**src/rtl/cnn_demux_pkg.sv**
```systemverilog
// Shared constants, mode encodings and clog2 helper for the CNN stream demux.
package cnn_demux_pkg;

   localparam int DEMUX_DATA_W = 16;
   localparam int DEMUX_NUM_CH = 29;

   typedef enum logic {
      MODE_EXPLICIT = 1'b0,
      MODE_AUTO     = 1'b1
   } demux_mode_e;

   function automatic int clog2(input int value);
      int r;
      r = 0;
      while ((1 << r) < value) r++;
      return r;
   endfunction

endpackage

```
**src/rtl/demux_rr_ptr.sv**
```systemverilog
// Round-robin channel pointer with a burst counter; advances after BURST_LEN steps.
module demux_rr_ptr
   import cnn_demux_pkg::*;
#(
   parameter int NUM_CH    = DEMUX_NUM_CH,
   parameter int BURST_LEN = 1,
   localparam int SEL_W    = clog2(NUM_CH),
   localparam int BURST_W  = clog2(BURST_LEN + 1)
) (
   input  logic             clk,
   input  logic             reset,
   input  logic             step_i,
   input  logic             clr_i,
   output logic [SEL_W-1:0] ptr_o
);

   localparam logic [SEL_W-1:0]   LAST_PTR   = SEL_W'(NUM_CH - 1);
   localparam logic [BURST_W-1:0] LAST_BURST = BURST_W'(BURST_LEN - 1);

   logic [SEL_W-1:0]   ptr_q, ptr_d;
   logic [BURST_W-1:0] cnt_q, cnt_d;

   always_comb begin
      ptr_d = ptr_q;
      cnt_d = cnt_q;
      // Clear has priority over a simultaneous step.
      if (clr_i) begin
         ptr_d = '0;
         cnt_d = '0;
      end else if (step_i) begin
         if (cnt_q == LAST_BURST) begin
            cnt_d = '0;
            ptr_d = (ptr_q == LAST_PTR) ? '0 : ptr_q + 1'b1;
         end else begin
            cnt_d = cnt_q + 1'b1;
         end
      end
   end

   always_ff @(posedge clk) begin
      if (reset) begin
         ptr_q <= '0;
         cnt_q <= '0;
      end else begin
         ptr_q <= ptr_d;
         cnt_q <= cnt_d;
      end
   end

   assign ptr_o = ptr_q;

endmodule

```
**src/rtl/stream_demux_n.sv**
```systemverilog
// Registered 1-to-NUM_CH stream demux with explicit / round-robin routing.
// Optional broadcast to all channels when DEMUX_BCAST_EN is defined.
module stream_demux_n
   import cnn_demux_pkg::*;
#(
   parameter int DATA_W    = DEMUX_DATA_W,
   parameter int NUM_CH    = DEMUX_NUM_CH,
   parameter int BURST_LEN = 1,
   localparam int SEL_W    = clog2(NUM_CH),
   localparam int BURST_W  = clog2(BURST_LEN + 1)
) (
   input  logic              clk,
   input  logic              reset,
   input  logic [DATA_W-1:0] din,
   input  logic              din_valid,
   output logic              din_ready,
   input  logic [SEL_W-1:0]  sel,
   input  logic              auto_mode,
   input  logic              ptr_clr,
`ifdef DEMUX_BCAST_EN
   input  logic              bcast,
`endif
   output logic [DATA_W-1:0] dout_data,
   output logic [NUM_CH-1:0] dout_valid,
   input  logic [NUM_CH-1:0] dout_ready,
   output logic [SEL_W-1:0]  cur_ptr,
   output logic              err_oor
);

   localparam logic [SEL_W-1:0] LAST_SEL = SEL_W'(NUM_CH - 1);

   demux_mode_e       mode;
   logic              is_bcast;
   logic              acc;
   logic              sel_oor;
   logic              ptr_step;
   logic [SEL_W-1:0]  tgt;
   logic [NUM_CH-1:0] remain;
   logic [NUM_CH-1:0] onehot;
   logic [NUM_CH-1:0] slot_q, slot_d;
   logic [DATA_W-1:0] data_q, data_d;
   logic              err_q, err_d;

`ifdef DEMUX_BCAST_EN
   assign is_bcast = bcast;
`else
   assign is_bcast = 1'b0;
`endif

   assign mode = demux_mode_e'(auto_mode);

   // Channels still owed the held word after this cycle's transfers.
   assign remain    = slot_q & ~dout_ready;
   assign din_ready = ~reset & ~(|remain);
   assign acc       = din_valid & din_ready;

   assign sel_oor  = (mode == MODE_EXPLICIT) & ~is_bcast & (sel > LAST_SEL);
   assign ptr_step = acc & (mode == MODE_AUTO) & ~is_bcast;
   assign tgt      = (mode == MODE_AUTO) ? cur_ptr : sel;

   demux_rr_ptr #(
      .NUM_CH    (NUM_CH),
      .BURST_LEN (BURST_LEN)
   ) u_rr_ptr (
      .clk    (clk),
      .reset  (reset),
      .step_i (ptr_step),
      .clr_i  (ptr_clr),
      .ptr_o  (cur_ptr)
   );

   always_comb begin
      onehot = '0;
      for (int k = 0; k < NUM_CH; k++) begin
         onehot[k] = (tgt == SEL_W'(k));
      end
      if (is_bcast) begin
         onehot = '1;
      end
   end

   always_comb begin
      slot_d = remain;
      data_d = data_q;
      err_d  = 1'b0;
      if (acc) begin
         if (sel_oor) begin
            err_d = 1'b1;
         end else begin
            slot_d = onehot;
            data_d = din;
         end
      end
   end

   always_ff @(posedge clk) begin
      if (reset) begin
         slot_q <= '0;
         data_q <= '0;
         err_q  <= 1'b0;
      end else begin
         slot_q <= slot_d;
         data_q <= data_d;
         err_q  <= err_d;
      end
   end

   assign dout_valid = slot_q;
   assign dout_data  = data_q;
   assign err_oor    = err_q;

endmodule

```
**config.mk**
```make
export PLATFORM = asap7
export DESIGN_NAME = stream_demux_n
export DESIGN_NICKNAME = d
export VERILOG_FILES = /design/src/rtl/cnn_demux_pkg.sv /design/src/rtl/demux_rr_ptr.sv /design/src/rtl/stream_demux_n.sv
export SDC_FILE = /design/constraint.sdc
export NUM_CORES = 1
export LEC_CHECK = 0
export BUFFER_PORTS_ARGS = -buffer_cell BUFx3_ASAP7_75t_R
export CELL_PAD_IN_SITES_DETAIL_PLACEMENT = 1
export CELL_PAD_IN_SITES_GLOBAL_PLACEMENT = 1
export CORE_AREA = 1.2 1.2 11 11.2
export CORNER = TC
export CTS_CLUSTER_DIAMETER = 40
export CTS_CLUSTER_SIZE = 12
export DETAILED_ROUTE_END_ITERATION = 7
export DIE_AREA = 0 0 12.2 12.4
export PLACE_DENSITY = 0.84
export SLEW_MARGIN = 10
export SYNTH_ARGS = -nofsm -noshare
export SYNTH_HDL_FRONTEND = slang
export SYNTH_SLANG_ARGS = --single-unit
export TNS_END_PERCENT = 10
```
**constraint.sdc**
```tcl
# times in ps, capacitances in fF
create_clock -name clk -period 570 [get_ports clk]
set_input_delay 57 -clock clk [delete_from_list [all_inputs] [get_ports clk]]
set_output_delay 57 -clock clk [all_outputs]
set_load 0.5 [all_outputs]
```
Word level (Yosys, flattened, before mapping)
Index checks and enable logic that the tools add are counted.
Storage, ports and cells
  flip-flop bits (word level): 52
  output and inout port bits: 52
  input bits: 55
  logic and storage cells: 61
Cells by class
  reductions and logical operators: 6
  magnitude comparators: 1
  muxes and demuxes: 6
  bitwise operators: 12
  equality and inequality tests: 29
  add/subtract/negate cells: 2
Operators with widths (number)
  $eq 5x5->1 const B: 14
  $mux 29: 2
  $eq 5x4->1 const B: 8
  $and 29x29->29: 1
  $not 29->29: 1
  $reduce_or 29->1: 1
  $eq 5x3->1 const B: 4
  $eq 5x2->1 const B: 2
  $mux 5: 2
  $not 1->1: 6
  $add 5x1->5 const B: 1
  $eq 5x1->1 const B: 1
  $gt 5x5->1 const B: 1
  $logic_not 5->1: 1
  $and 1x1->1: 4
  $reduce_and 2->1: 2
  $reduce_or 2->1: 2
  $mux 1: 2
  $add 1x1->1 const B: 1

Logic depth before layout (Yosys ltp)
Gate-level depths: netlist (run 1).
  depth after elaboration: 8
  gate-level depth with buffers: 9
  depth with buffers taken out: 6

Modules after synthesis
A second synthesis (run 1) with hierarchy kept.
Second synthesis, totals
  cell total of the unflattened synthesis: 318
  area, all modules: 39.176 µm²
By module, submodules not included
  stream_demux_n: seq. area each 13.414 µm², times used 1, area each 34.905 µm², cells an instance 286
  demux_rr_ptr: seq. area each 1.458 µm², times used 1, area each 4.272 µm², cells an instance 32

Worst setup path before layout (run 1)
Ideal clock, no wire load.
  path kind: reg2reg
  start: reg slot_q[10] (netlist: dout_valid[10])
  end: reg data_q[10] (netlist: dout_data[10])
  setup time: 20.1 ps
  slack: 276.3 ps
  stages on the path, launching flop included: 9
  buffers on the path: 2
  arrival: 273.6 ps
  clock period less this slack: 293.7 ps
  data required time: 549.9 ps
  cells stage by stage: DFFHQNx1 -> OAI22x1 -> AO221x1 -> OR3x1 -> OR5x1 -> BUFx6f -> BUFx12f -> NAND2x1 -> OA211x2
On the way
  longest elaborated chain between the ends: 6
Ends and longest elaborated chain
  start, declared: line stream_demux_n.sv:40  | logic [NUM_CH-1:0] slot_q, slot_d;
  start signal, assigned: line stream_demux_n.sv:102  | slot_q <= slot_d;
  $and 29x29->29: line stream_demux_n.sv:53  | assign remain = slot_q & ~dout_ready;
  $reduce_or 29->1: line stream_demux_n.sv:54  | assign din_ready = ~reset & ~(|remain);
  $not 1->1: line stream_demux_n.sv:54
  $and 1x1->1: line stream_demux_n.sv:54
  $and 1x1->1: line stream_demux_n.sv:55  | assign acc = din_valid & din_ready;
  $reduce_and 2->1 (no source line)
  end signal, assigned: line stream_demux_n.sv:103  | data_q <= data_d;
  end, declared: line stream_demux_n.sv:41  | logic [DATA_W-1:0] data_q, data_d;
Every way passes these cells.
A chain may end at the register's enable or synchronous reset.

Worst setup path after layout (run 1)
  start: reg slot_q[10] (netlist: dout_valid[10])
  end: reg data_q[15] (netlist: dout_data[15])
The elaborated chain is that of the path after synthesis.

==> results of run 1 <==
metrics by stage:
step                      std cells  setup WS, ps  util [%]  area, µm²
final                           487           172      52.8       49.9
after global routing            487           151      52.8       49.9
after CTS                       487           175      52.8       49.9
after detailed placement        479           173      52.0       49.2
after global placement          479           183      52.0       49.2
after floorplan                 315           276         -       39.5
cell usage after synthesis (all sizes together):
cell,instances
AOI21,10
NOR2,14
OR5,5
DFFHQN,51
OR3,23
AND2,21
OAI22,20
OA21,11
OR4,7
OA211,19
OAI21,2
BUF,14
OA22,2
NAND2,22
AO21,4
NOR3,1
AND3,5
INV,59
OR2,19
AND4,3
AO221,2
XNOR2,1
worst max path at each step:
| stage | endpoint | slack [ps] | depth (start not counted) |
|---|---|---|---|
| after floorplan | dout_data[10] | 276 | 8 |
| after global placement | dout_data[5] | 183 | 7 |
| after detailed placement | dout_data[8] | 173 | 5 |
| after CTS | dout_data[15] | 175 | 6 |
| after global routing | dout_data[8] | 151 | 6 |
| final | dout_data[15] | 172 | 6 |
layout make-up:
class | instances | area [µm²]
fill | 695 | 44.6
clock buffer | 7 | 0.685
tap | 72 | 2.10
clock inverter | 1 | 0.0729
multi-input combinational | 191 | 20.2
sequential | 51 | 14.9
timing repair buffer | 106 | 9.27
inverter | 59 | 2.70
metal layers:
metal  part of all wire, %  wire length (µm)
M2                      39               380
M3                      45               436
M4                     8.1                78
M5                     7.2                69
M6                       0                 0
M7                       0                 0
sequential cells by signal (all words and copies together) (netlist names):
| register | count |
|---|---|
| dout_valid | 29 |
| dout_data | 16 |
| u_rr_ptr.ptr_o | 5 |
| err_oor | 1 |
report_power, final:
part	leakage (nW)	total (mW)	internal (mW)	switching [mW]
registers	11.3	0.111	0.109	0.00224
clock network	0.861	0.0545	0.0202	0.0342
logic	38.7	0.0357	0.0192	0.0165
total	50.9	0.201	0.148	0.0530
kinds of logic after synthesis:
kind of cell,count (synthesis)
and+or+nand+nor,120
buffers and inverters,73
AOI/OAI and AO/OA,70
DFF,51
xor gates and xnor gates,1
==> impl_results.html, run 1 <==
<table>
<tr><th>Metric</th><th>Value</th></tr>
<tr><th colspan="2">Outcome</th></tr>
<tr><td>Status</td><td>finished clean</td></tr>
<tr><th colspan="2">Floorplan</th></tr>
<tr><td>Placeable core area</td><td>94.5 µm²</td></tr>
<tr><td>Initial core utilization</td><td>41.8%</td></tr>
<tr><td>DIE HEIGHT</td><td>12.4 µm</td></tr>
<tr><td>Boundary pin count</td><td>107</td></tr>
<tr><td>Horizontal die dimension</td><td>12.2 µm</td></tr>
<tr><td>Row count</td><td>36</td></tr>
<tr><td>Area of the die</td><td>151 µm²</td></tr>
<tr><th colspan="2">Critical path</th></tr>
<tr><td>Cell depth of the worst flop-to-flop path</td><td>6</td></tr>
<tr><td>Data arrival time of the critical path</td><td>442 ps</td></tr>
<tr><td>CP peak stage delay</td><td>138 ps</td></tr>
<tr><td>Crit. End Element</td><td>register</td></tr>
<tr><td>Launching element type of the critical path</td><td>register</td></tr>
<tr><td>Worst setup path class</td><td>reg2reg</td></tr>
<tr><td>Critical register-to-register path endpoint</td><td>dout_data[15]</td></tr>
<tr><td>Worst-path cell chain</td><td>OAI22x1 -&gt; AO221x1 -&gt; OR3x1 -&gt; OR5x1 -&gt; NAND2x1 -&gt; OA211x2</td></tr>
<tr><td>Family with the most delay on the worst path</td><td>simple AND/OR/NAND/NOR gates</td></tr>
<tr><td>CP max FO</td><td>32</td></tr>
<tr><td>Crit Reg-Reg Startpoint</td><td>dout_valid[10]</td></tr>
<tr><td>Critical Path RT</td><td>614 ps</td></tr>
<tr><td>Highest-delay cell along the critical path</td><td>OR5x1</td></tr>
<tr><td>Timing startpoint of the critical path</td><td>dout_valid[10]</td></tr>
<tr><td>CP Buf/Inv Count</td><td>0</td></tr>
<tr><td>Internal reg-to-reg setup slack</td><td>172 ps</td></tr>
<tr><th colspan="2">Min path</th></tr>
<tr><td>Cell depth of the worst hold path</td><td>2</td></tr>
<tr><td>Worst hold path class</td><td>in2reg</td></tr>
<tr><td>Startpoint of the worst hold path</td><td>din_valid</td></tr>
<tr><td>Worst Hold Path EP</td><td>err_oor</td></tr>
<tr><th colspan="2">Drt</th></tr>
<tr><td>Vias</td><td>3156</td></tr>
<tr><td>DR pass1 iterations</td><td>3</td></tr>
<tr><td>Post-route DRC violation count</td><td>0</td></tr>
<tr><td>Routed wire length</td><td>965 µm</td></tr>
<tr><td>Ratio of routed vias to standard cells</td><td>6.48</td></tr>
<tr><td>Antenna Nets Post-Route</td><td>0</td></tr>
<tr><td>Detailed-route wire length per cell</td><td>1.98 µm</td></tr>
<tr><td>Number of DRC violations after detailed-routing iteration 0</td><td>95</td></tr>
<tr><th colspan="2">Yosys</th></tr>
<tr><td>Synth warnings</td><td>1</td></tr>
<tr><td>Compound-Gate Fraction of Synth Area</td><td>21.8%</td></tr>
<tr><td>Dominant combinational cell family by area after synthesis</td><td>simple AND/OR/NAND/NOR gates</td></tr>
<tr><td>Cell types with the largest area share after synthesis</td><td>DFFHQNx1, OAI22x1, INVx1</td></tr>
<tr><td>Largest area contributor in the synthesized netlist</td><td>DFFHQNx1</td></tr>
<tr><td>Post-synthesis area per instance</td><td>0.125 µm²</td></tr>
<tr><td>Post-Syn Area</td><td>39.5 µm²</td></tr>
<tr><td>Share of synthesized cell area in full adder, half adder and majority cells</td><td>0%</td></tr>
<tr><td>Post-synth net total</td><td>370</td></tr>
<tr><td>Seq cells post-synth</td><td>51</td></tr>
<tr><td>Area share of the largest cell type after synthesis</td><td>37.7%</td></tr>
<tr><td>Number of instances in the synthesized netlist</td><td>315</td></tr>
<tr><td>Post-synthesis xor/xnor area fraction</td><td>0.443%</td></tr>
<tr><td>Post-synthesis sequential area ratio</td><td>37.7%</td></tr>
<tr><td>Synthesized-area fraction occupied by and/or/nand/nor cells</td><td>29.0%</td></tr>
<tr><td>Number of library cell types mapped by synthesis</td><td>30</td></tr>
<tr><th colspan="2">Timing</th></tr>
<tr><td>Maximum clock skew at final layout</td><td>6.05 ps</td></tr>
<tr><td>Worst Hold Margin</td><td>8.80 ps</td></tr>
<tr><td>Minimum period implied by the final worst setup slack</td><td>398 ps</td></tr>
<tr><td>FMAX</td><td>2510 MHz</td></tr>
<tr><td>Relative slew slack</td><td>17.5%</td></tr>
<tr><td>Sum of negative setup slack</td><td>0 ps</td></tr>
<tr><td>Setup repair after global routing missed its margin</td><td>no</td></tr>
<tr><td>Count of pins over their slew limit</td><td>0</td></tr>
<tr><td>Final hold violation count</td><td>0</td></tr>
<tr><td>Part of the cycle the worst path needs</td><td>69.8%</td></tr>
<tr><td>Final setup vio count</td><td>0</td></tr>
<tr><td>Worst slew pin tran</td><td>264 ps</td></tr>
<tr><th colspan="2">Placed design</th></tr>
<tr><td>GP Congestion</td><td>0.514</td></tr>
<tr><td>Detailed-placement wirelength estimate</td><td>790 µm</td></tr>
<tr><td>Count of input and output buffers</td><td>106</td></tr>
<tr><th colspan="2">Clocking</th></tr>
<tr><td>Buffer depth of the longest clock path</td><td>2</td></tr>
<tr><td>Root cell of the clock tree</td><td>BUFx2</td></tr>
<tr><td>CTS clock-pin slew for the worst setup and hold paths</td><td>46 ps</td></tr>
<tr><td>Resized cells post-CTS</td><td>0</td></tr>
<tr><td>Number of hold-repair buffers added at the cts stage</td><td>0</td></tr>
<tr><td>Number of H-tree branching levels</td><td>2</td></tr>
<tr><td>Clk sink count</td><td>51</td></tr>
<tr><td>TritonCTS clock tree</td><td>done</td></tr>
<tr><td>Worst skew pair latency</td><td>59 ps</td></tr>
<tr><td>TritonCTS buffer count</td><td>5</td></tr>
<tr><td>Post-CTS repair timing setup buffer count</td><td>0</td></tr>
<tr><th colspan="2">Global routing</th></tr>
<tr><td>First-pass GRT wire length</td><td>1520 µm</td></tr>
<tr><td>Global Route M4 Usage</td><td>2.41%</td></tr>
<tr><td>Tot GR Track Use</td><td>7.85%</td></tr>
<tr><td>Maximum number of pins on one net before global-route repair</td><td>33</td></tr>
<tr><td>M2 Resource Use GR</td><td>17.0%</td></tr>
<tr><td>GRT overflow</td><td>0</td></tr>
<tr><td>Global routing usage on M3</td><td>15.4%</td></tr>
<tr><td>Most Used Layer, Global Route</td><td>M2</td></tr>
<tr><td>Vias in the first global route</td><td>3178</td></tr>
<tr><th colspan="2">Power</th></tr>
<tr><td>Max VDD drop</td><td>0.00112 V</td></tr>
<tr><td>Leakage Power</td><td>50.9 nW</td></tr>
<tr><td>Overall power consumption</td><td>0.201 mW</td></tr>
<tr><td>Pwr per Cell Area</td><td>4030 nW/µm²</td></tr>
<tr><th colspan="2">Finish</th></tr>
<tr><td>Leading cell types in the layout, fill and taps excluded</td><td>BUFx3, INVx1, DFFHQNx1</td></tr>
<tr><td>Area grow syn2layout</td><td>26.5%</td></tr>
<tr><td>Final-stage net count</td><td>469</td></tr>
<tr><td>Number of antenna repair diodes</td><td>0</td></tr>
<tr><td>Commonest non-fill, non-tap cell in the layout</td><td>BUFx3</td></tr>
<tr><td>Fraction of final layout cells with drive strength greater than 1</td><td>48.7%</td></tr>
<tr><th colspan="2">Flow run</th></tr>
<tr><td>Max Cap Violations</td><td>0</td></tr>
</table>
Note: power is estimated with default switching activity, not from simulation.
==> inputs of run 2 (changes only) <==
- CORE_AREA: 1.2 1.2 11 11.2 -> 1.2 1.2 12 12.2
- DIE_AREA: 0 0 12.2 12.4 -> 0 0 13.2 13.4
- PLACE_DENSITY: 0.84 -> 0.74
- clock period: 570 -> 360 ps (I/O delays scaled with it)
==> run 2 against run 1 <==
Net effect: sequential power rose by 59%; clock power rose by 110%; first-iteration DRC count fell by 38%; highest routed layer unchanged; non-clock buffer count rose by 23.
==> impl_results.html, run 2 (same netlist as run 1, synthesis figures left out) <==
<table>
<tr><th>Metric</th><th>Value</th></tr>
<tr><th colspan="2">Finish</th></tr>
<tr><td>Commonest non-fill, non-tap cell in the layout</td><td>BUFx3</td></tr>
<tr><td>Number of antenna repair diodes</td><td>0 (unchanged)</td></tr>
<tr><td>Area grow syn2layout</td><td>32.6%</td></tr>
<tr><td>Largest register FFs</td><td>29 (unchanged)</td></tr>
<tr><td>Leading cell types in the layout, fill and taps excluded</td><td>BUFx3, INVx1, DFFHQNx1</td></tr>
<tr><td>Final-stage net count</td><td>492 (+4.9%)</td></tr>
<tr><td>Fillers</td><td>795 (+14%)</td></tr>
<tr><td>Fraction of final layout cells with drive strength greater than 1</td><td>51.4% (+2.7 points)</td></tr>
<tr><td>Final design instance area without fill</td><td>52.3 µm² (+4.8%)</td></tr>
<tr><th colspan="2">Global routing</th></tr>
<tr><td>GRT overflow</td><td>0 (unchanged)</td></tr>
<tr><td>Maximum number of pins on one net before global-route repair</td><td>33 (unchanged)</td></tr>
<tr><td>Vias in the first global route</td><td>3267 (+2.8%)</td></tr>
<tr><td>Global routing usage on M3</td><td>12.6% (-2.8 points)</td></tr>
<tr><td>Most Used Layer, Global Route</td><td>M2</td></tr>
<tr><td>Global Route M4 Usage</td><td>2.03% (-0.38 points)</td></tr>
<tr><td>M2 Resource Use GR</td><td>16.0% (-1.1 points)</td></tr>
<tr><td>Tot GR Track Use</td><td>6.85% (-1.0 points)</td></tr>
<tr><td>First-pass GRT wire length</td><td>1590 µm (+5.1%)</td></tr>
<tr><th colspan="2">Clocking</th></tr>
<tr><td>Number of H-tree branching levels</td><td>2 (unchanged)</td></tr>
<tr><td>TritonCTS buffer count</td><td>5 (unchanged)</td></tr>
<tr><td>Clk sink count</td><td>51 (unchanged)</td></tr>
<tr><td>Buffer depth of the longest clock path</td><td>2 (unchanged)</td></tr>
<tr><td>CTS clock-pin slew for the worst setup and hold paths</td><td>30 ps (-15 ps)</td></tr>
<tr><td>Post-CTS repair timing setup buffer count</td><td>0 (unchanged)</td></tr>
<tr><td>Root cell of the clock tree</td><td>BUFx4</td></tr>
<tr><td>Worst skew pair latency</td><td>59 ps (about the same)</td></tr>
<tr><td>TritonCTS clock tree</td><td>done</td></tr>
<tr><th colspan="2">Critical path</th></tr>
<tr><td>Critical register-to-register path endpoint</td><td>dout_valid[11]</td></tr>
<tr><td>Crit Reg-Reg Startpoint</td><td>dout_valid[20]</td></tr>
<tr><td>Data arrival time of the critical path</td><td>370 ps (-71 ps)</td></tr>
<tr><td>CP peak stage delay</td><td>74 ps (-64 ps)</td></tr>
<tr><td>CP Buf/Inv Count</td><td>0 (unchanged)</td></tr>
<tr><td>Crit. End Element</td><td>register</td></tr>
<tr><td>Family with the most delay on the worst path</td><td>simple AND/OR/NAND/NOR gates</td></tr>
<tr><td>Worst setup path class</td><td>reg2reg</td></tr>
<tr><td>Cell depth of the worst flop-to-flop path</td><td>6 (unchanged)</td></tr>
<tr><td>Launching element type of the critical path</td><td>register</td></tr>
<tr><td>Critical Path RT</td><td>406 ps (-208 ps)</td></tr>
<tr><td>CP max FO</td><td>8 (-75%)</td></tr>
<tr><td>Worst-path cell chain</td><td>OAI22x1 -&gt; OR5x1 -&gt; OR3x1 -&gt; OR4x1 -&gt; OA21x2 -&gt; NOR2x2</td></tr>
<tr><td>Internal reg-to-reg setup slack</td><td>36 ps (-136 ps)</td></tr>
<tr><td>Highest-delay cell along the critical path</td><td>OR4x1</td></tr>
<tr><th colspan="2">Timing</th></tr>
<tr><td>Minimum period implied by the final worst setup slack</td><td>324 ps (-73.7 ps)</td></tr>
<tr><td>Final hold violation count</td><td>0 (unchanged)</td></tr>
<tr><td>Sum of negative setup slack</td><td>0 ps (unchanged)</td></tr>
<tr><td>Setup repair after global routing missed its margin</td><td>no</td></tr>
<tr><td>Worst slew pin tran</td><td>184 ps (-80.3 ps)</td></tr>
<tr><td>Count of pins over their slew limit</td><td>0 (unchanged)</td></tr>
<tr><td>FMAX</td><td>3090 MHz (+23%)</td></tr>
<tr><td>Maximum clock skew at final layout</td><td>4.43 ps (-1.62 ps)</td></tr>
<tr><td>Final setup vio count</td><td>0 (unchanged)</td></tr>
<tr><td>Part of the cycle the worst path needs</td><td>90.0% (+20 points)</td></tr>
<tr><td>Relative slew slack</td><td>42.6% (+25 points)</td></tr>
<tr><th colspan="2">Min path</th></tr>
<tr><td>Startpoint of the worst hold path</td><td>dout_ready[15]</td></tr>
<tr><td>Worst Hold Path EP</td><td>dout_valid[15]</td></tr>
<tr><td>Cell depth of the worst hold path</td><td>3 (+1)</td></tr>
<tr><td>Worst hold path class</td><td>in2reg</td></tr>
<tr><th colspan="2">Drt</th></tr>
<tr><td>DR pass1 iterations</td><td>3 (unchanged)</td></tr>
<tr><td>Number of DRC violations after detailed-routing iteration 0</td><td>59 (-38%)</td></tr>
<tr><td>Routed wire length</td><td>988 µm (+2.4%)</td></tr>
<tr><td>Vias</td><td>3199 (+1.4%)</td></tr>
<tr><td>Ratio of routed vias to standard cells</td><td>6.18 (-4.7%)</td></tr>
<tr><td>Post-route DRC violation count</td><td>0 (unchanged)</td></tr>
<tr><td>Antenna Nets Post-Route</td><td>0 (unchanged)</td></tr>
<tr><td>Detailed-route wire length per cell</td><td>1.91 µm (-3.7%)</td></tr>
<tr><th colspan="2">Placed design</th></tr>
<tr><td>DP Area</td><td>49.7 µm² (+1.1%)</td></tr>
<tr><td>Count of input and output buffers</td><td>106 (unchanged)</td></tr>
<tr><td>GP Congestion</td><td>0.550 (+7.1%)</td></tr>
<tr><td>Detailed-placement wirelength estimate</td><td>807 µm (+2.1%)</td></tr>
<tr><th colspan="2">Floorplan</th></tr>
<tr><td>Placeable core area</td><td>116 µm² (+23%)</td></tr>
<tr><td>Row count</td><td>40 (+11%)</td></tr>
<tr><td>Horizontal die dimension</td><td>13.2 µm (+8.2%)</td></tr>
<tr><td>Area of the die</td><td>177 µm² (+17%)</td></tr>
<tr><td>DIE HEIGHT</td><td>13.4 µm (+8.1%)</td></tr>
<tr><td>Initial core utilization</td><td>34.0% (-7.8 points)</td></tr>
<tr><td>Boundary pin count</td><td>107 (unchanged)</td></tr>
<tr><th colspan="2">Power</th></tr>
<tr><td>Leakage Power</td><td>53.5 nW (+5.3%)</td></tr>
<tr><td>Max VDD drop</td><td>0.00306 V (+170%)</td></tr>
<tr><td>Overall power consumption</td><td>0.353 mW (+75%)</td></tr>
<tr><td>Pwr per Cell Area</td><td>6740 nW/µm² (+67%)</td></tr>
<tr><th colspan="2">Flow run</th></tr>
<tr><td>Max Cap Violations</td><td>0 (unchanged)</td></tr>
<tr><th colspan="2">Outcome</th></tr>
<tr><td>Status</td><td>finished clean</td></tr>
</table>
run 2: changes by cell type in the layout (fill, tap and decap cells not counted):
cell and delta:
BUFx10 -1, INVx5 +1, INVx3 -1, BUFx24 +1, BUFx2 +15, BUFx6f +1, BUFx4 +5, BUFx3 +2
run 2: layer usage:
metal  vias up  wire length, µm
M7           -                0
M4          68               75
M2        1657              412
M5           0               68
M3         180              431
M1        1294                -
M6           0                0
run 2: how the worst max path moves through the flow:
stage | from | to | cells after the start | slack [ps]
5_1_grt | dout_valid[20] | dout_valid[11] | 6 | 27
2_1_floorplan | dout_valid[10] | dout_data[10] | 8 | 66
3_3_place_gp | dout_valid[25] | dout_valid[11] | 6 | 41
3_5_place_dp | dout_valid[25] | dout_valid[8] | 6 | 36
4_1_cts | dout_valid[25] | dout_valid[11] | 6 | 35
6_report | dout_valid[20] | dout_valid[11] | 6 | 36
run 2: power by group:
part / leakage, nW / internal [mW] / total [mW] / switching [mW]
registers: 11.3 / 0.173 / 0.176 / 0.00344
clock network: 1.58 / 0.0597 / 0.116 / 0.0565
logic: 40.7 / 0.0331 / 0.0604 / 0.0273
total: 53.5 / 0.266 / 0.353 / 0.0872
run 2: final cells by class:
cell class	count	area [µm²]	area share, %
Timing Repair Buffer	129	11.1	21.1
Clock buffer	7	1.06	2.03
Sequential cell	51	14.9	28.4
Clock inverter	1	0.102	0.195
Inverter	59	2.70	5.15
Multi-Input combinational cell	191	20.2	38.6
Tap cell	80	2.33	4.46
run 2: worst register-to-register path, delay by kind of cell (launching register included):
| kind | cells | stage delay [ps] |
|---|---|---|
| and+or+nand+nor | 4 | 176 |
| AOI/OAI and AO/OA | 2 | 67 |
| DFF | 1 | 69 |
run 2: metrics by stage:
stage	worst slack, ps	util (%)	hold WS (ps)	instances
floorplan	66.3	-	37.9	315
global placement	41.1	42.8	56.4	490
detailed placement	36.0	42.8	56.5	490
CTS	35.5	45.1	0.773	518
global route	27.0	45.1	0.227	518
finish	35.9	45.1	1.41	518
run 2: repair_timing:
| action | in CTS | in global routing |
|---|---|---|
| endpoints found under the hold margin | 19 | 0 |
| hold buffers | 20 | 0 |
| resized for setup | 0 | 0 |
==> inputs of run 3 (changes only) <==
- PLACE_DENSITY: 0.74 -> not set
- PLACE_DENSITY_LB_ADDON: not set -> 0.1
==> run 3 against run 2 <==
Net effect: sequential power is essentially flat; die area did not move; global-route usage rose by 0.058 points; clock power shrank 3%; flip-flop and latch count unchanged; register-to-register slack got worse by 3 ps; worst hold slack better by 0.36 ps; non-clock buffer count grew 12; total power shrank 0.33%; first-iteration DRC count shrank 25%; largest cell class unchanged.
==> impl_results.html, run 3 (same netlist as run 1, synthesis figures left out) <==
<table>
<tr><th>Metric</th><th>Value</th></tr>
<tr><th colspan="2">Placed design</th></tr>
<tr><td>Detailed-placement wirelength estimate</td><td>802 µm (-0.52%)</td></tr>
<tr><td>Count of input and output buffers</td><td>106 (unchanged)</td></tr>
<tr><td>GP Congestion</td><td>0.536 (-2.7%)</td></tr>
<tr><th colspan="2">Min path</th></tr>
<tr><td>Worst hold path class</td><td>in2reg</td></tr>
<tr><td>Startpoint of the worst hold path</td><td>dout_ready[13]</td></tr>
<tr><th colspan="2">Drt</th></tr>
<tr><td>Post-route DRC violation count</td><td>0 (unchanged)</td></tr>
<tr><td>Number of DRC violations after detailed-routing iteration 0</td><td>44 (-25%)</td></tr>
<tr><td>M2 Routed Length</td><td>450 µm (+9.2%)</td></tr>
<tr><td>DR pass1 iterations</td><td>2 (-1)</td></tr>
<tr><td>Antenna Nets Post-Route</td><td>0 (unchanged)</td></tr>
<tr><td>Routed wire length</td><td>1020 µm (+3.6%)</td></tr>
<tr><td>M3 layer wire length in the routed design</td><td>455 µm (+5.6%)</td></tr>
<tr><td>Top Metal Used</td><td>M5</td></tr>
<tr><td>M4 Wirelength</td><td>55 µm (-27%)</td></tr>
<tr><td>Detailed-route wire length per cell</td><td>1.93 µm (+1.3%)</td></tr>
<tr><td>Vias</td><td>3218 (+0.59%)</td></tr>
<tr><td>Ratio of routed vias to standard cells</td><td>6.07 (-1.7%)</td></tr>
<tr><th colspan="2">Finish</th></tr>
<tr><td>Number of antenna repair diodes</td><td>0 (unchanged)</td></tr>
<tr><td>Area occupied by registers</td><td>14.9 µm² (unchanged)</td></tr>
<tr><td>Fraction of final layout cells with drive strength greater than 1</td><td>52.7% (+1.3 points)</td></tr>
<tr><td>Commonest non-fill, non-tap cell in the layout</td><td>BUFx3</td></tr>
<tr><td>Leading cell types in the layout, fill and taps excluded</td><td>BUFx3, INVx1, DFFHQNx1</td></tr>
<tr><td>Largest register FFs</td><td>29 (unchanged)</td></tr>
<tr><td>Fillers</td><td>806 (+1.4%)</td></tr>
<tr><td>Total area of multi-input combinational cells</td><td>20.2 µm² (unchanged)</td></tr>
<tr><td>Final Util</td><td>45.8% (+0.69 points)</td></tr>
<tr><td>Final-stage net count</td><td>504 (+2.4%)</td></tr>
<tr><td>Area grow syn2layout</td><td>34.7%</td></tr>
<tr><th colspan="2">Critical path</th></tr>
<tr><td>Crit Reg-Reg Startpoint</td><td>dout_valid[25]</td></tr>
<tr><td>Timing startpoint of the critical path</td><td>dout_valid[25]</td></tr>
<tr><td>Worst-path cell chain</td><td>OAI22x1 -&gt; OR5x1 -&gt; OR3x1 -&gt; OR4x1 -&gt; OAI22x1 -&gt; AND2x2</td></tr>
<tr><td>Data arrival time of the critical path</td><td>374 ps (+4 ps)</td></tr>
<tr><td>Launching element type of the critical path</td><td>register</td></tr>
<tr><td>Worst setup path class</td><td>reg2reg</td></tr>
<tr><td>Critical Path RT</td><td>407 ps (about the same)</td></tr>
<tr><td>Crit. End Element</td><td>register</td></tr>
<tr><td>Internal reg-to-reg setup slack</td><td>33 ps (-3 ps)</td></tr>
<tr><td>Family with the most delay on the worst path</td><td>simple AND/OR/NAND/NOR gates</td></tr>
<tr><td>CP max FO</td><td>8 (unchanged)</td></tr>
<tr><td>CP peak stage delay</td><td>75 ps (about the same)</td></tr>
<tr><td>Library cell appearing most often on the critical path</td><td>OAI22x1</td></tr>
<tr><td>Highest-delay cell along the critical path</td><td>OR4x1</td></tr>
<tr><td>CP Buf/Inv Count</td><td>0 (unchanged)</td></tr>
<tr><th colspan="2">Timing</th></tr>
<tr><td>Final hold violation count</td><td>0 (unchanged)</td></tr>
<tr><td>Worst slew pin tran</td><td>190 ps (+6.20 ps)</td></tr>
<tr><td>Sum of negative setup slack</td><td>0 ps (unchanged)</td></tr>
<tr><td>Worst Hold Margin</td><td>1.77 ps (+0.361 ps)</td></tr>
<tr><td>Count of pins over their slew limit</td><td>0 (unchanged)</td></tr>
<tr><td>Minimum period implied by the final worst setup slack</td><td>327 ps (+2.78 ps)</td></tr>
<tr><td>Maximum clock skew at final layout</td><td>4.13 ps (-0.300 ps)</td></tr>
<tr><td>Part of the cycle the worst path needs</td><td>90.8% (+0.77 points)</td></tr>
<tr><td>Relative slew slack</td><td>40.6% (-1.9 points)</td></tr>
<tr><td>Setup repair after global routing missed its margin</td><td>no</td></tr>
<tr><td>Final setup vio count</td><td>0 (unchanged)</td></tr>
<tr><td>FMAX</td><td>3060 MHz (-0.85%)</td></tr>
<tr><th colspan="2">Global routing</th></tr>
<tr><td>First-pass GRT wire length</td><td>1570 µm (-1.1%)</td></tr>
<tr><td>Maximum number of pins on one net before global-route repair</td><td>33 (unchanged)</td></tr>
<tr><td>GRT overflow</td><td>0 (unchanged)</td></tr>
<tr><td>Tot GR Track Use</td><td>6.91% (+0.058 points)</td></tr>
<tr><td>Vias in the first global route</td><td>3160 (-3.3%)</td></tr>
<tr><th colspan="2">Clocking</th></tr>
<tr><td>Root cell of the clock tree</td><td>BUFx4</td></tr>
<tr><td>Resized cells post-CTS</td><td>0 (unchanged)</td></tr>
<tr><td>Buffer depth of the longest clock path</td><td>2 (unchanged)</td></tr>
<tr><td>TritonCTS clock tree</td><td>done</td></tr>
<tr><td>Clk sink count</td><td>51 (unchanged)</td></tr>
<tr><td>TritonCTS buffer count</td><td>5 (unchanged)</td></tr>
<tr><td>Worst skew pair latency</td><td>59 ps (about the same)</td></tr>
<tr><td>Number of H-tree branching levels</td><td>2 (unchanged)</td></tr>
<tr><td>CTS clock-pin slew for the worst setup and hold paths</td><td>30 ps (about the same)</td></tr>
<tr><th colspan="2">Outcome</th></tr>
<tr><td>Status</td><td>finished clean</td></tr>
<tr><th colspan="2">Flow run</th></tr>
<tr><td>Max Cap Violations</td><td>0 (unchanged)</td></tr>
<tr><th colspan="2">Floorplan</th></tr>
<tr><td>Placeable core area</td><td>116 µm² (unchanged)</td></tr>
<tr><td>Horizontal die dimension</td><td>13.2 µm (unchanged)</td></tr>
<tr><td>Boundary pin count</td><td>107 (unchanged)</td></tr>
<tr><td>Area of the die</td><td>177 µm² (unchanged)</td></tr>
<tr><td>DIE HEIGHT</td><td>13.4 µm (unchanged)</td></tr>
<tr><td>Row count</td><td>40 (unchanged)</td></tr>
<tr><td>Initial core utilization</td><td>34.0% (unchanged)</td></tr>
<tr><th colspan="2">Power</th></tr>
<tr><td>Leakage Power</td><td>54.2 nW (+1.2%)</td></tr>
<tr><td>Max VDD drop</td><td>0.00330 V (+7.8%)</td></tr>
<tr><td>Pwr per Cell Area</td><td>6620 nW/µm² (-1.8%)</td></tr>
</table>
run 3: final timing paths:
kind | depth (start not counted) | to
setup / recovery | 6 | dout_valid[9]
hold / removal | 3 | dout_valid[13]
setup reg to reg | 6 | dout_valid[9]
hold reg to reg | 2 | dout_valid[28]
run 3: layer usage:
layer	up-vias	global-route usage [%]
M7	-	0
M6	0	0
M5	0	2.63
M4	67	2.21
M3	165	12.9
M2	1670	16.0
M1	1316	-
run 3: power by group:
| group | switching, mW | internal [mW] | total [mW] |
|---|---|---|---|
| logic | 0.0282 | 0.0349 | 0.0631 |
| registers | 0.00338 | 0.173 | 0.176 |
| clock network | 0.0572 | 0.0552 | 0.112 |
run 3: cell type report:
class,count,area share (%)
Clock buffer,6,1.78
Clock inverter,2,0.274
Inverter,59,5.08
Multi-Input combinational cell,191,38.1
Sequential cell,51,28.0
Tap cell,80,4.39
Timing Repair Buffer,141,22.4
run 3: per-stage QoR:
stage                     total power, mW  worst slack, ps  std cells  instance area [µm²]
after global placement              0.241             39.4        490                 49.7
final                               0.352             33.2        530                 53.1
after CTS                           0.352             33.1        517                 52.2
after global routing                0.363             24.6        530                 53.1
after floorplan                     0.217             66.3        315                 39.5
after detailed placement            0.241             35.3        490                 49.7
run 3: what timing repair did:
item	in CTS	in global routing
hold buffers	19	13
hold endpoints to repair	21	13
setup buffers	0	0
run 3: worst reg2reg max path: cells and delay by family, from the launching register on:
family             cells  stage delay (ps)
DFF                    1               68
and+or+nand+nor        4              194
AOI/OAI and AO/OA      2               54
